==> config.mk <==
export PLATFORM = ihp-sg13g2
export DESIGN_NAME = counter_modulo_n_cascade
export DESIGN_NICKNAME = d
export VERILOG_FILES = /design/src/rtl/counter_modulo_n_cascade_pkg.sv /design/src/rtl/counter_modulo_n_digit.sv /design/src/rtl/counter_modulo_n_cascade.sv
export SDC_FILE = /design/constraint.sdc
export NUM_CORES = 1
export LEC_CHECK = 0
export BUFFER_PORTS_ARGS = -buffer_cell sg13g2_buf_4
export CORE_AREA = 20 20 83 86
export CTS_CLUSTER_DIAMETER = 100
export DETAILED_ROUTE_END_ITERATION = 8
export DIE_AREA = 0 0 103 106
export GPL_TIMING_DRIVEN = 0
export PLACE_DENSITY_LB_ADDON = 0.05
export SYNTH_ARGS = -nofsm -noshare
export SYNTH_HDL_FRONTEND = slang
export SYNTH_SLANG_ARGS = --single-unit
==> constraint.sdc <==
create_clock -name clk -period 2.25 [get_ports clk]
set_clock_uncertainty 0.05 [all_clocks]
set_input_delay 0.45 -clock clk [delete_from_list [all_inputs] [get_ports clk]]
set_output_delay 0.45 -clock clk [all_outputs]
set_load 0.05 [all_outputs]
==> src/rtl/counter_modulo_n_cascade_pkg.sv <==
// Shared definitions for the cascaded modulo-N counter.
//   COUNT_UP / COUNT_DOWN : encodings of the up_down input
//   n_fits()              : elaboration-time check that a modulus fits a digit
package counter_modulo_n_cascade_pkg;

  localparam logic COUNT_UP   = 1'b1;
  localparam logic COUNT_DOWN = 1'b0;

  // True when values 0..n-1 are representable in w bits.
  function automatic bit n_fits(input int n, input int w);
    return (n >= 2) && ($clog2(n) <= w);
  endfunction

endpackage

==> src/rtl/counter_modulo_n_digit.sv <==
// One modulo-N digit of the cascade.
//   clk, reset  : clock, synchronous active-high reset
//   adv_in      : step this digit on the edge (all lower digits at terminal)
//   up_down     : 1 = up, 0 = down
//   load        : parallel load of load_digit (saturated to N-1); beats adv_in
//   load_digit  : preset value for this digit
//   digit_out   : registered digit value
//   at_term     : digit sits at N-1 (up) or 0 (down)
module counter_modulo_n_digit
  import counter_modulo_n_cascade_pkg::*;
#(
  parameter int N         = 10,
  parameter int CNT_WIDTH = 4
) (
  input  logic                 clk,
  input  logic                 reset,
  input  logic                 adv_in,
  input  logic                 up_down,
  input  logic                 load,
  input  logic [CNT_WIDTH-1:0] load_digit,
  output logic [CNT_WIDTH-1:0] digit_out,
  output logic                 at_term
);

  localparam logic [CNT_WIDTH-1:0] MAX = CNT_WIDTH'(N - 1);
  // One extra bit so N == 2**CNT_WIDTH still compares correctly.
  localparam logic [CNT_WIDTH:0]   N_X = (CNT_WIDTH + 1)'(N);

  logic [CNT_WIDTH-1:0] q;

  assign digit_out = q;
  assign at_term   = (up_down == COUNT_UP) ? (q == MAX) : (q == '0);

  always_ff @(posedge clk) begin
    if (reset)
      q <= '0;
    else if (load)
      q <= ({1'b0, load_digit} >= N_X) ? MAX : load_digit;
    else if (adv_in) begin
      if (up_down == COUNT_UP)
        q <= (q == MAX) ? '0 : q + 1'b1;
      else
        q <= (q == '0) ? MAX : q - 1'b1;
    end
  end

endmodule

==> src/rtl/counter_modulo_n_cascade.sv <==
// Cascadable modulo-N up/down counter with parallel load and wrap pulse.
//   clk, reset : clock, synchronous active-high reset
//   enable     : advance by one on the edge
//   up_down    : 1 = up, 0 = down (evaluated on every enabled edge)
//   load       : parallel load of load_value (per-digit saturate to N-1)
//   load_value : preset, digit k at [k*CNT_WIDTH +: CNT_WIDTH]
//   count_out  : current count, same packing
//   terminal   : combinational, every digit at its terminal value
//   wrap       : registered one-cycle pulse after a full rollover
module counter_modulo_n_cascade
  import counter_modulo_n_cascade_pkg::*;
#(
  parameter int N         = 10,
  parameter int CNT_WIDTH = 4,
  parameter int DIGITS    = 3
) (
  input  logic                          clk,
  input  logic                          reset,
  input  logic                          enable,
  input  logic                          up_down,
  input  logic                          load,
  input  logic [DIGITS*CNT_WIDTH-1:0]   load_value,
  output logic [DIGITS*CNT_WIDTH-1:0]   count_out,
  output logic                          terminal,
  output logic                          wrap
);

  if (!n_fits(N, CNT_WIDTH)) begin : g_bad_n
    $error("counter_modulo_n_cascade: N must satisfy 2 <= N <= 2**CNT_WIDTH");
  end
  if (DIGITS < 1) begin : g_bad_digits
    $error("counter_modulo_n_cascade: DIGITS must be >= 1");
  end

  logic [DIGITS-1:0] at_term;
  // adv[k] : digit k steps this edge; ripple AND of lower at_term flags.
  logic [DIGITS:0]   adv;

  assign adv[0] = enable;

  for (genvar k = 0; k < DIGITS; k++) begin : g_digit
    assign adv[k+1] = adv[k] & at_term[k];

    counter_modulo_n_digit #(
      .N         (N),
      .CNT_WIDTH (CNT_WIDTH)
    ) u_digit (
      .clk        (clk),
      .reset      (reset),
      .adv_in     (adv[k]),
      .up_down    (up_down),
      .load       (load),
      .load_digit (load_value[k*CNT_WIDTH +: CNT_WIDTH]),
      .digit_out  (count_out[k*CNT_WIDTH +: CNT_WIDTH]),
      .at_term    (at_term[k])
    );
  end

  // No enable term here: terminal depends only on the digits and direction.
  assign terminal = &at_term;

  always_ff @(posedge clk) begin
    if (reset || load)
      wrap <= 1'b0;
    else
      wrap <= enable & terminal;
  end

endmodule

==> reports/metrics.yaml, run 1 <==
routing:
  initialDrtViolationCount: 176
  antenna_left: 0
  via_count: 1423
  wl_per_cell_um: 23.3
  wl_um: 5270
  post_drt_via_cell_ratio: 6.30
  drt-pass1-iter-count: 4
  drc: 0
place:
  portBuffers: 28
  place_congestion: 0.514
  dp.cells: 222
  place_hpwl_um: 4360
  placed_area_sq_um: 2840
clock_network:
  cts_buffer_depth: 2
  clock-sinks: 13
  clk_latency_ns: 0.18
  tritoncts: "done"
  post-cts-setup-buffer-count: 0
  cts-root-buf: "buf_2"
  cts_buffers: 3
  cts_resized: 0
  ctsHoldBuffers: 0
  path_clk_slew_ns: 0.08
  htreeDepth: 1
timing:
  finalSetupTns_ns: 0
  fmax_mhz: 517
  hold_viol_final: 0
  worst_slew_pin_slew_ns: 0.270
  maxSlewHeadroom_pct: 89.2
  fin_crit_ns: 1.93
  maxSlewViolCount: 0
  drv_fanout: 0
  finalCritPeriodShare_pct: 86.0
  rsz0062_at_grt: "no"
  setup_viol: 0
layout:
  syn_to_final_growth_pct: 28.4
  seq_area_sq_um: 637
  stdcell_count: 226
  nFillCells: 183
  fin_area_sq_um: 2870
  fin_nets: 244
  multi_input_area_sq_um: 1340
  drive_gt1_share_pct: 19.5
  diodes: 0
worst_setup_path:
  crit_arrival_ns: 1.43
  cp.required_ns: 1.75
  cp_common_cell: "buf_4"
  startpoint_type: "input pin"
  critPathSlowestCell: "nor2_1"
  end_kind: "output pin"
  r2r_slack_ns: 0.81
  rr_worst_depth: 8
  crit_type: "in2out"
  path_max_fanout: 8
  rr_startpoint: "g_digit[0].u_digit.digit_out[0]"
  worstPathCellList: "buf_8, buf_4, buf_1, nor2_1, mux2_1, nand4_1, nor2b_1, buf_4"
  critPathMaxStageDelay_ns: 0.17
  r2r_end: "g_digit[2].u_digit.digit_out[0]"
floorplanning:
  initial_core_util_pct: 59.2
  pin_count: 31
  die_x_um: 103
  die_y_um: 106
  taps: 0
  core_sq_um: 3770
  core.rowCount: 16
  die-area_sq_um: 10900
logic_synthesis:
  syn_inst: 167
  ys.warnings.count: 1
  yosysUniqueCellTypes: 32
  ys_seq_area_share_pct: 28.5
  synth.avg_cell_area_sq_um: 13.4
  mappedNetlistArea_sq_um: 2240
  ys_ff_latch: 13
  synth_ff_type: "dfrbpq_1"
hold_path:
  whs_path_depth: 3
  hp-start: "g_digit[0].u_digit.digit_out[1]"
  hold-path-endpoint: "g_digit[0].u_digit.digit_out[2]"
  hold_path.class: "reg2reg"
run_status:
  status: "complete, no violations"
global_routing:
  antenna_found_initial: 0
  gr-total-overflow: 0
  grt_pass1_wl_um: 8540
  track_usage_pct: 6.96
  grt_pass1_vias: 1368
  grt_start_max_net_pins: 9
power_and_ir_drop:
  peakVddDrop_mv: 1.32
  powerDensity_nw_per_um2: 213
  finalPower_w: 0.000612
  p_leak_nw: 73.3
run:
  maxCapViolCount: 0
[logic make-up after synthesis]
family	count (synthesis)	share of synthesized area (%)
xor+xnor	5	3.25
other cells	1	0.325
mux	4	3.25
buf+inv	22	11.1
flops	13	28.5
simple gates	81	33.3
compound gates	41	20.3
[worst max path at each step]
| stage | from | endpoint | cells past startpoint |
|---|---|---|---|
| after floorplan | up_down | terminal | 6 |
| after global placement | up_down | terminal | 7 |
| after detailed placement | up_down | terminal | 8 |
| after CTS | up_down | terminal | 8 |
| after global routing | up_down | terminal | 8 |
| final | up_down | terminal | 8 |
[synthesized netlist by cell type (6+ instances only)]
library cell   n  area share (%)
nand2_1        7             2.3
nor2b_1        7             2.8
o21ai_1       18             7.3
buf_1          6             1.9
nor2_1        16             5.2
dfrbpq_1      13              28
nor3_1         7             2.8
a221oi_1      11             7.1
inv_1          6             1.5
or2_1          6             2.4
nand3_1       10             4.1
[metal layers]
layer   routed length [um]  up-vias  global-route usage [%]
Metal1                   -      717                       -
Metal2                2710      638                    19.1
Metal3                2250       68                    9.87
Metal4                 315        0                   0.322
Metal5                   0        -                       0
[state kept, by name, summed over array words and instances, names as in the netlist]
| name | cells |
|---|---|
| g_digit.u_digit.digit_out | 12 |
| wrap | 1 |
[critical path: cells and delay by family]
kind                   cells  cell delay (ns)
buffers and inverters      4             0.44
muxes                      1             0.15
and+or+nand+nor            3             0.40
[where the power goes]
| group | internal, W | switching, W |
|---|---|---|
| logic | 0.0000906 | 0.000109 |
| clock network | 0.0000282 | 0.0000492 |
| registers | 0.000327 | 0.00000836 |
[cells in the final DEF, fill, tap and decap left out, types with 3 or more instances in the layout]
cell	count
nor2b_1	7
xnor2_1	3
a21oi_1	5
nand2_1	7
nor3_1	7
or2_1	6
or3_1	4
a22oi_1	4
nand4_1	3
nand3_1	10
buf_2	7
buf_1	21
inv_1	7
o21ai_1	18
nand2b_1	5
tiehi	13
a221oi_1	11
and2_1	5
buf_4	31
mux2_1	4
nand3b_1	3
nor2_1	16
nor4_1	5
dfrbpq_1	13
[metrics by stage]
stage	worst slack (ns)	hold slack (ns)	util (%)
finish	0.316	0.362	76.1
global route	0.219	0.393	76.1
CTS	0.314	0.361	76.1
detailed placement	0.316	0.336	75.2
global placement	0.451	0.387	72.3
floorplan	0.404	0.496	-
[cell type report]
type | instances | share of cell area (%)
Buffer | 16 | 7.52
Clock buffer | 3 | 0.948
Clock inverter | 1 | 0.190
Inverter | 6 | 1.14
Multi-Input combinational cell | 131 | 46.8
Sequential cell | 13 | 22.2
Tie cell | 13 | 3.29
Timing Repair Buffer | 43 | 18.0
Note: power is estimated with default switching activity, not from simulation.
==> run 2: changes to the inputs <==
--- a/config.mk
+++ b/config.mk
@@ -6,10 +6,10 @@
 export NUM_CORES = 1
 export LEC_CHECK = 0
 export BUFFER_PORTS_ARGS = -buffer_cell sg13g2_buf_4
-export CORE_AREA = 20 20 83 86
+export CORE_AREA = 25 25 88 91
 export CTS_CLUSTER_DIAMETER = 100
 export DETAILED_ROUTE_END_ITERATION = 8
-export DIE_AREA = 0 0 103 106
+export DIE_AREA = 0 0 113 116
 export GPL_TIMING_DRIVEN = 0
 export PLACE_DENSITY_LB_ADDON = 0.05
 export SYNTH_ARGS = -nofsm -noshare
==> reports/metrics.yaml, run 2 (synthesis results as in run 1) <==
timing:
  rsz0062_at_grt: "no"
  setup_ws_ns: 0.327  # +0.0110 ns
  finalSetupTns_ns: 0  # unchanged
  finalCritPeriodShare_pct: 85.5  # -0.49 points
  maxSlewHeadroom_pct: 90.1  # +0.85 points
  fmax_mhz: 520  # +0.57%
  worst_slew_pin_slew_ns: 0.249  # -0.0214 ns
  setup_viol: 0  # unchanged
  drv_fanout: 0  # unchanged
  timing.hold.ws_ns: 0.380  # +0.0176 ns
  fin_crit_ns: 1.92  # -0.0110 ns
  maxSlewViolCount: 0  # unchanged
  hold_viol_final: 0  # unchanged
clock_network:
  clock-sinks: 13  # unchanged
  cts-root-buf: "buf_2"
  htreeDepth: 1  # unchanged
  ctsHoldBuffers: 0  # unchanged
  post-cts-setup-buffer-count: 0  # unchanged
  clk_latency_ns: 0.18  # about the same
  cts_buffers: 3  # unchanged
  tritoncts: "done"
  path_clk_slew_ns: 0.09  # about the same
  cts_buffer_depth: 2  # unchanged
  cts_resized: 0  # unchanged
routing:
  routed-wl-metal4_um: 259  # -18%
  initialDrtViolationCount: 107  # -39%
  wl_per_cell_um: 23.0  # -1.3%
  wl_metal2_um: 2750  # +1.6%
  route.metal3.wl_um: 2200  # -2.4%
  drt-pass1-iter-count: 4  # unchanged
  post_drt_via_cell_ratio: 6.19  # -1.8%
  via_count: 1398  # -1.8%
  antenna_left: 0  # unchanged
  drc: 0  # unchanged
  wl_um: 5210  # -1.3%
floorplanning:
  taps: 0  # unchanged
  core.rowCount: 17  # +1
  pin_count: 31  # unchanged
  die_y_um: 116  # +9.4%
  die-area_sq_um: 13100  # +20%
  die_x_um: 113  # +9.7%
  core_sq_um: 4010  # +6.2%
  initial_core_util_pct: 55.7  # -3.5 points
worst_setup_path:
  crit_arrival_ns: 1.42  # about the same
  startpoint: "up_down"
  crit_type: "in2out"
  path_max_fanout: 8  # unchanged
  cp.required_ns: 1.75  # about the same
  end_kind: "output pin"
  startpoint_type: "input pin"
  rr_startpoint: "g_digit[0].u_digit.digit_out[0]"
global_routing:
  gr-total-overflow: 0  # unchanged
  grt_pass1_wl_um: 8500  # -0.42%
  antenna_found_initial: 0  # unchanged
  grt_start_max_net_pins: 9  # unchanged
  track_usage_pct: 5.60  # -1.4 points
  grt_pass1_vias: 1372  # +0.29%
run_status:
  status: "complete, no violations"
layout:
  largest_register_ffs: 12  # unchanged
  seq_area_sq_um: 637  # unchanged
  drive_gt1_share_pct: 19.5  # unchanged
  nFillCells: 199  # +8.7%
  final_cell_mix: "buf_4 (31), buf_1 (21), o21ai_1 (18)"
  diodes: 0  # unchanged
  final_common_cell: "buf_4"
  fin_util_pct: 71.6  # -4.5 points
  multi_input_area_sq_um: 1340  # unchanged
  syn_to_final_growth_pct: 28.4  # unchanged
  fin_nets: 244  # unchanged
power_and_ir_drop:
  powerDensity_nw_per_um2: 214  # +0.43%
  peakVddDrop_mv: 2.16  # +64%
  p_leak_nw: 88.7  # +21%
place:
  place_hpwl_um: 4280  # -1.7%
  portBuffers: 28  # unchanged
  place_congestion: 0.509  # -1.0%
  pre_cts_slack_ns: 0.332  # +0.0162 ns
hold_path:
  hp-start: "load_value[7]"
  hold_path.class: "in2reg"
run:
  maxCapViolCount: 0  # unchanged
run 2: cell counts in the layout (fill, tap and decap cells not counted):
No cell type changed its count.
run 2: per-stage QoR:
| step | area [sq um] | total power [W] | std cells |
|---|---|---|---|
| 2_1_floorplan | 2320 | 0.000473 | 179 |
| 3_3_place_gp | 2730 | 0.000525 | 207 |
| 3_5_place_dp | 2840 | 0.000538 | 222 |
| 4_1_cts | 2870 | 0.000616 | 226 |
| 5_1_grt | 2870 | 0.000642 | 226 |
| 6_report | 2870 | 0.000615 | 226 |
run 2: path summary, 6_finish.rpt:
kind | endpoint | slack (ns) | cells after the start
setup reg to reg | g_digit[2].u_digit.digit_out[0] | 0.79 | 8
setup / recovery | terminal | 0.33 | 8
hold / removal | g_digit[1].u_digit.digit_out[3] | 0.38 | 3
hold reg to reg | g_digit[0].u_digit.digit_out[1] | 0.42 | 3
run 2: cell type report:
type                       instances  area share [%]
multi-input combinational        131            46.8
sequential                        13            22.2
timing repair buffer              43            18.0
buffer                            16            7.52
tie                               13            3.29
inverter                           6            1.14
clock buffer                       3           0.948
clock inverter                     1           0.190
run 2: power by group:
part / internal (W) / switching (W)
combinational: 0.0000906 / 0.000107
clock: 0.0000284 / 0.0000543
sequential: 0.000326 / 0.00000830
run 2: routing by layer:
| layer | share of wire (%) | global-route usage [%] |
|---|---|---|
| Metal5 | 0 | 0 |
| Metal3 | 42 | 8.09 |
| Metal2 | 53 | 15.0 |
| Metal4 | 5.0 | 0 |
run 2: critical path, stage by stage:
cell	delay, ns
buf_8	0.07
buf_4	0.08
buf_1	0.14
nor2_1	0.17
mux2_1	0.15
nand4_1	0.14
nor2b_1	0.09
buf_4	0.14
==> run 3: changes to the inputs <==
--- a/config.mk
+++ b/config.mk
@@ -6,10 +6,10 @@
 export NUM_CORES = 1
 export LEC_CHECK = 0
 export BUFFER_PORTS_ARGS = -buffer_cell sg13g2_buf_4
-export CORE_AREA = 25 25 88 91
+export CORE_MARGIN = 25
+export CORE_UTILIZATION = 55
 export CTS_CLUSTER_DIAMETER = 100
 export DETAILED_ROUTE_END_ITERATION = 8
-export DIE_AREA = 0 0 113 116
 export GPL_TIMING_DRIVEN = 0
 export PLACE_DENSITY_LB_ADDON = 0.05
 export SYNTH_ARGS = -nofsm -noshare
==> reports/metrics.yaml, run 3 (synthesis results as in run 1) <==
hold_path:
  hold_path.class: "in2reg"
worst_setup_path:
  rr_startpoint: "g_digit[0].u_digit.digit_out[0]"
  crit_arrival_ns: 1.45  # +0.03 ns
  end_kind: "output pin"
  startpoint: "up_down"
  startpoint_type: "input pin"
  rr_worst_depth: 8  # unchanged
  critPathCapture: "terminal"
  r2r_slack_ns: 0.80  # about the same
  path_max_fanout: 8  # unchanged
  cp.required_ns: 1.75  # about the same
  crit_type: "in2out"
  r2r_end: "g_digit[2].u_digit.digit_out[0]"
timing:
  maxSlewHeadroom_pct: 89.9  # -0.13 points
  finalSetupTns_ns: 0  # unchanged
  drv_fanout: 0  # unchanged
  fmax_mhz: 512  # -1.5%
  worst_slew_pin_slew_ns: 0.252  # +0.00327 ns
  rsz0062_at_grt: "no"
  finalCritPeriodShare_pct: 86.8  # +1.3 points
  hold_viol_final: 0  # unchanged
  fin_crit_ns: 1.95  # +0.0299 ns
  setup_ws_ns: 0.297  # -0.0299 ns
  setup_viol: 0  # unchanged
  maxSlewViolCount: 0  # unchanged
routing:
  drc: 0  # unchanged
  route.metal3.wl_um: 2310  # +5.2%
  initialDrtViolationCount: 160  # +50%
  wl_um: 5160  # -0.92%
  post_drt_via_cell_ratio: 6.19  # unchanged
  drt-pass1-iter-count: 4  # unchanged
  routed-wl-metal4_um: 345  # +33%
  via_count: 1398  # unchanged
  antenna_left: 0  # unchanged
  wl_per_cell_um: 22.8  # -0.92%
  wl_metal2_um: 2500  # -9.1%
place:
  pre_cts_slack_ns: 0.307  # -0.0249 ns
  placed_area_sq_um: 2840  # unchanged
  place_hpwl_um: 4270  # -0.33%
  portBuffers: 28  # unchanged
  place_congestion: 0.540  # +6.1%
layout:
  fin_nets: 244  # unchanged
  diodes: 0  # unchanged
  syn_to_final_growth_pct: 28.4  # unchanged
  fin_area_sq_um: 2870  # unchanged
  nFillCells: 194  # -2.5%
  drive_gt1_share_pct: 19.5  # unchanged
  final_cell_mix: "buf_4 (31), buf_1 (21), o21ai_1 (18)"
  largest_register_ffs: 12  # unchanged
  final_common_cell: "buf_4"
global_routing:
  gr-total-overflow: 0  # unchanged
  grt_start_max_net_pins: 9  # unchanged
  grt_pass1_wl_um: 8270  # -2.7%
  antenna_found_initial: 0  # unchanged
  grt_pass1_vias: 1326  # -3.4%
  track_usage_pct: 5.66  # +0.062 points
clock_network:
  clk_latency_ns: 0.18  # about the same
  post-cts-setup-buffer-count: 0  # unchanged
  ctsHoldBuffers: 0  # unchanged
  htreeDepth: 1  # unchanged
  cts_buffers: 3  # unchanged
  cts-root-buf: "buf_2"
  cts_resized: 0  # unchanged
  clock-sinks: 13  # unchanged
  cts_buffer_depth: 2  # unchanged
  path_clk_slew_ns: 0.08  # about the same
  tritoncts: "done"
power_and_ir_drop:
  peakVddDrop_mv: 2.36  # +9.3%
  finalPower_w: 0.000612  # -0.53%
  powerDensity_nw_per_um2: 213  # -0.53%
  p_leak_nw: 76.4  # -14%
floorplanning:
  core.rowCount: 16  # -1
  die_y_um: 114  # -1.9%
  die_x_um: 114  # +0.66%
  pin_count: 31  # unchanged
  taps: 0  # unchanged
  initial_core_util_pct: 58.8  # +3.0 points
  core_sq_um: 3800  # -5.2%
  die-area_sq_um: 12900  # -1.3%
run:
  maxCapViolCount: 0  # unchanged
run_status:
  status: "complete, no violations"
==> run 3: layout make-up <==
cell class,count,area [sq um],area share (%)
multi-input cells,131,1340,46.8
flip-flops and latches,13,637,22.2
repair buffers,43,515,18.0
plain buffers,16,216,7.52
tie cells,13,94.3,3.29
inverters,6,32.7,1.14
clock buffers,3,27.2,0.948
clock inverters,1,5.44,0.190
==> run 3: metrics by stage <==
| stage | instances | util [%] | hold slack [ns] |
|---|---|---|---|
| floorplan | 179 | - | 0.496 |
| CTS | 226 | 75.5 | 0.384 |
| detailed placement | 222 | 74.6 | 0.379 |
| global placement | 207 | 71.8 | 0.391 |
| global route | 226 | 75.5 | 0.374 |
| finish | 226 | 75.5 | 0.394 |
==> run 3: power breakdown <==
group	internal (W)	switching (W)	total [W]
Clock	0.0000283	0.0000503	0.0000786
Sequential	0.000327	0.00000840	0.000335
Combinational	0.0000906	0.000108	0.000198
Total	0.000445	0.000166	0.000612
==> run 3: worst min-delay path by stage <==
stage                                    startpoint                              end  slack (ns)  cells after the start
finish                                load_value[7]  g_digit[1].u_digit.digit_out[3]        0.39                      3
global route                          load_value[7]  g_digit[1].u_digit.digit_out[3]        0.37                      3
CTS                                  load_value[10]  g_digit[2].u_digit.digit_out[2]        0.38                      3
detailed placement  g_digit[0].u_digit.digit_out[1]  g_digit[0].u_digit.digit_out[1]        0.38                      3
global placement    g_digit[2].u_digit.digit_out[1]  g_digit[2].u_digit.digit_out[1]        0.39                      3
floorplan                            load_value[10]  g_digit[2].u_digit.digit_out[2]        0.50                      2
==> run 3: routing by layer <==
metal | GRT usage (%) | up-vias | part of all wire [%]
Metal1 | - | 714 | -
Metal2 | 14.5 | 620 | 48
Metal3 | 8.56 | 64 | 45
Metal4 | 0.300 | 0 | 6.7
Metal5 | 0 | - | 0
==> run 3: worst max-delay path: stages <==
cell     delay [ns]
buf_8          0.07
buf_4          0.08
buf_1          0.15
nor2_1         0.17
mux2_1         0.14
nand4_1        0.14
nor2b_1        0.10
buf_4          0.15
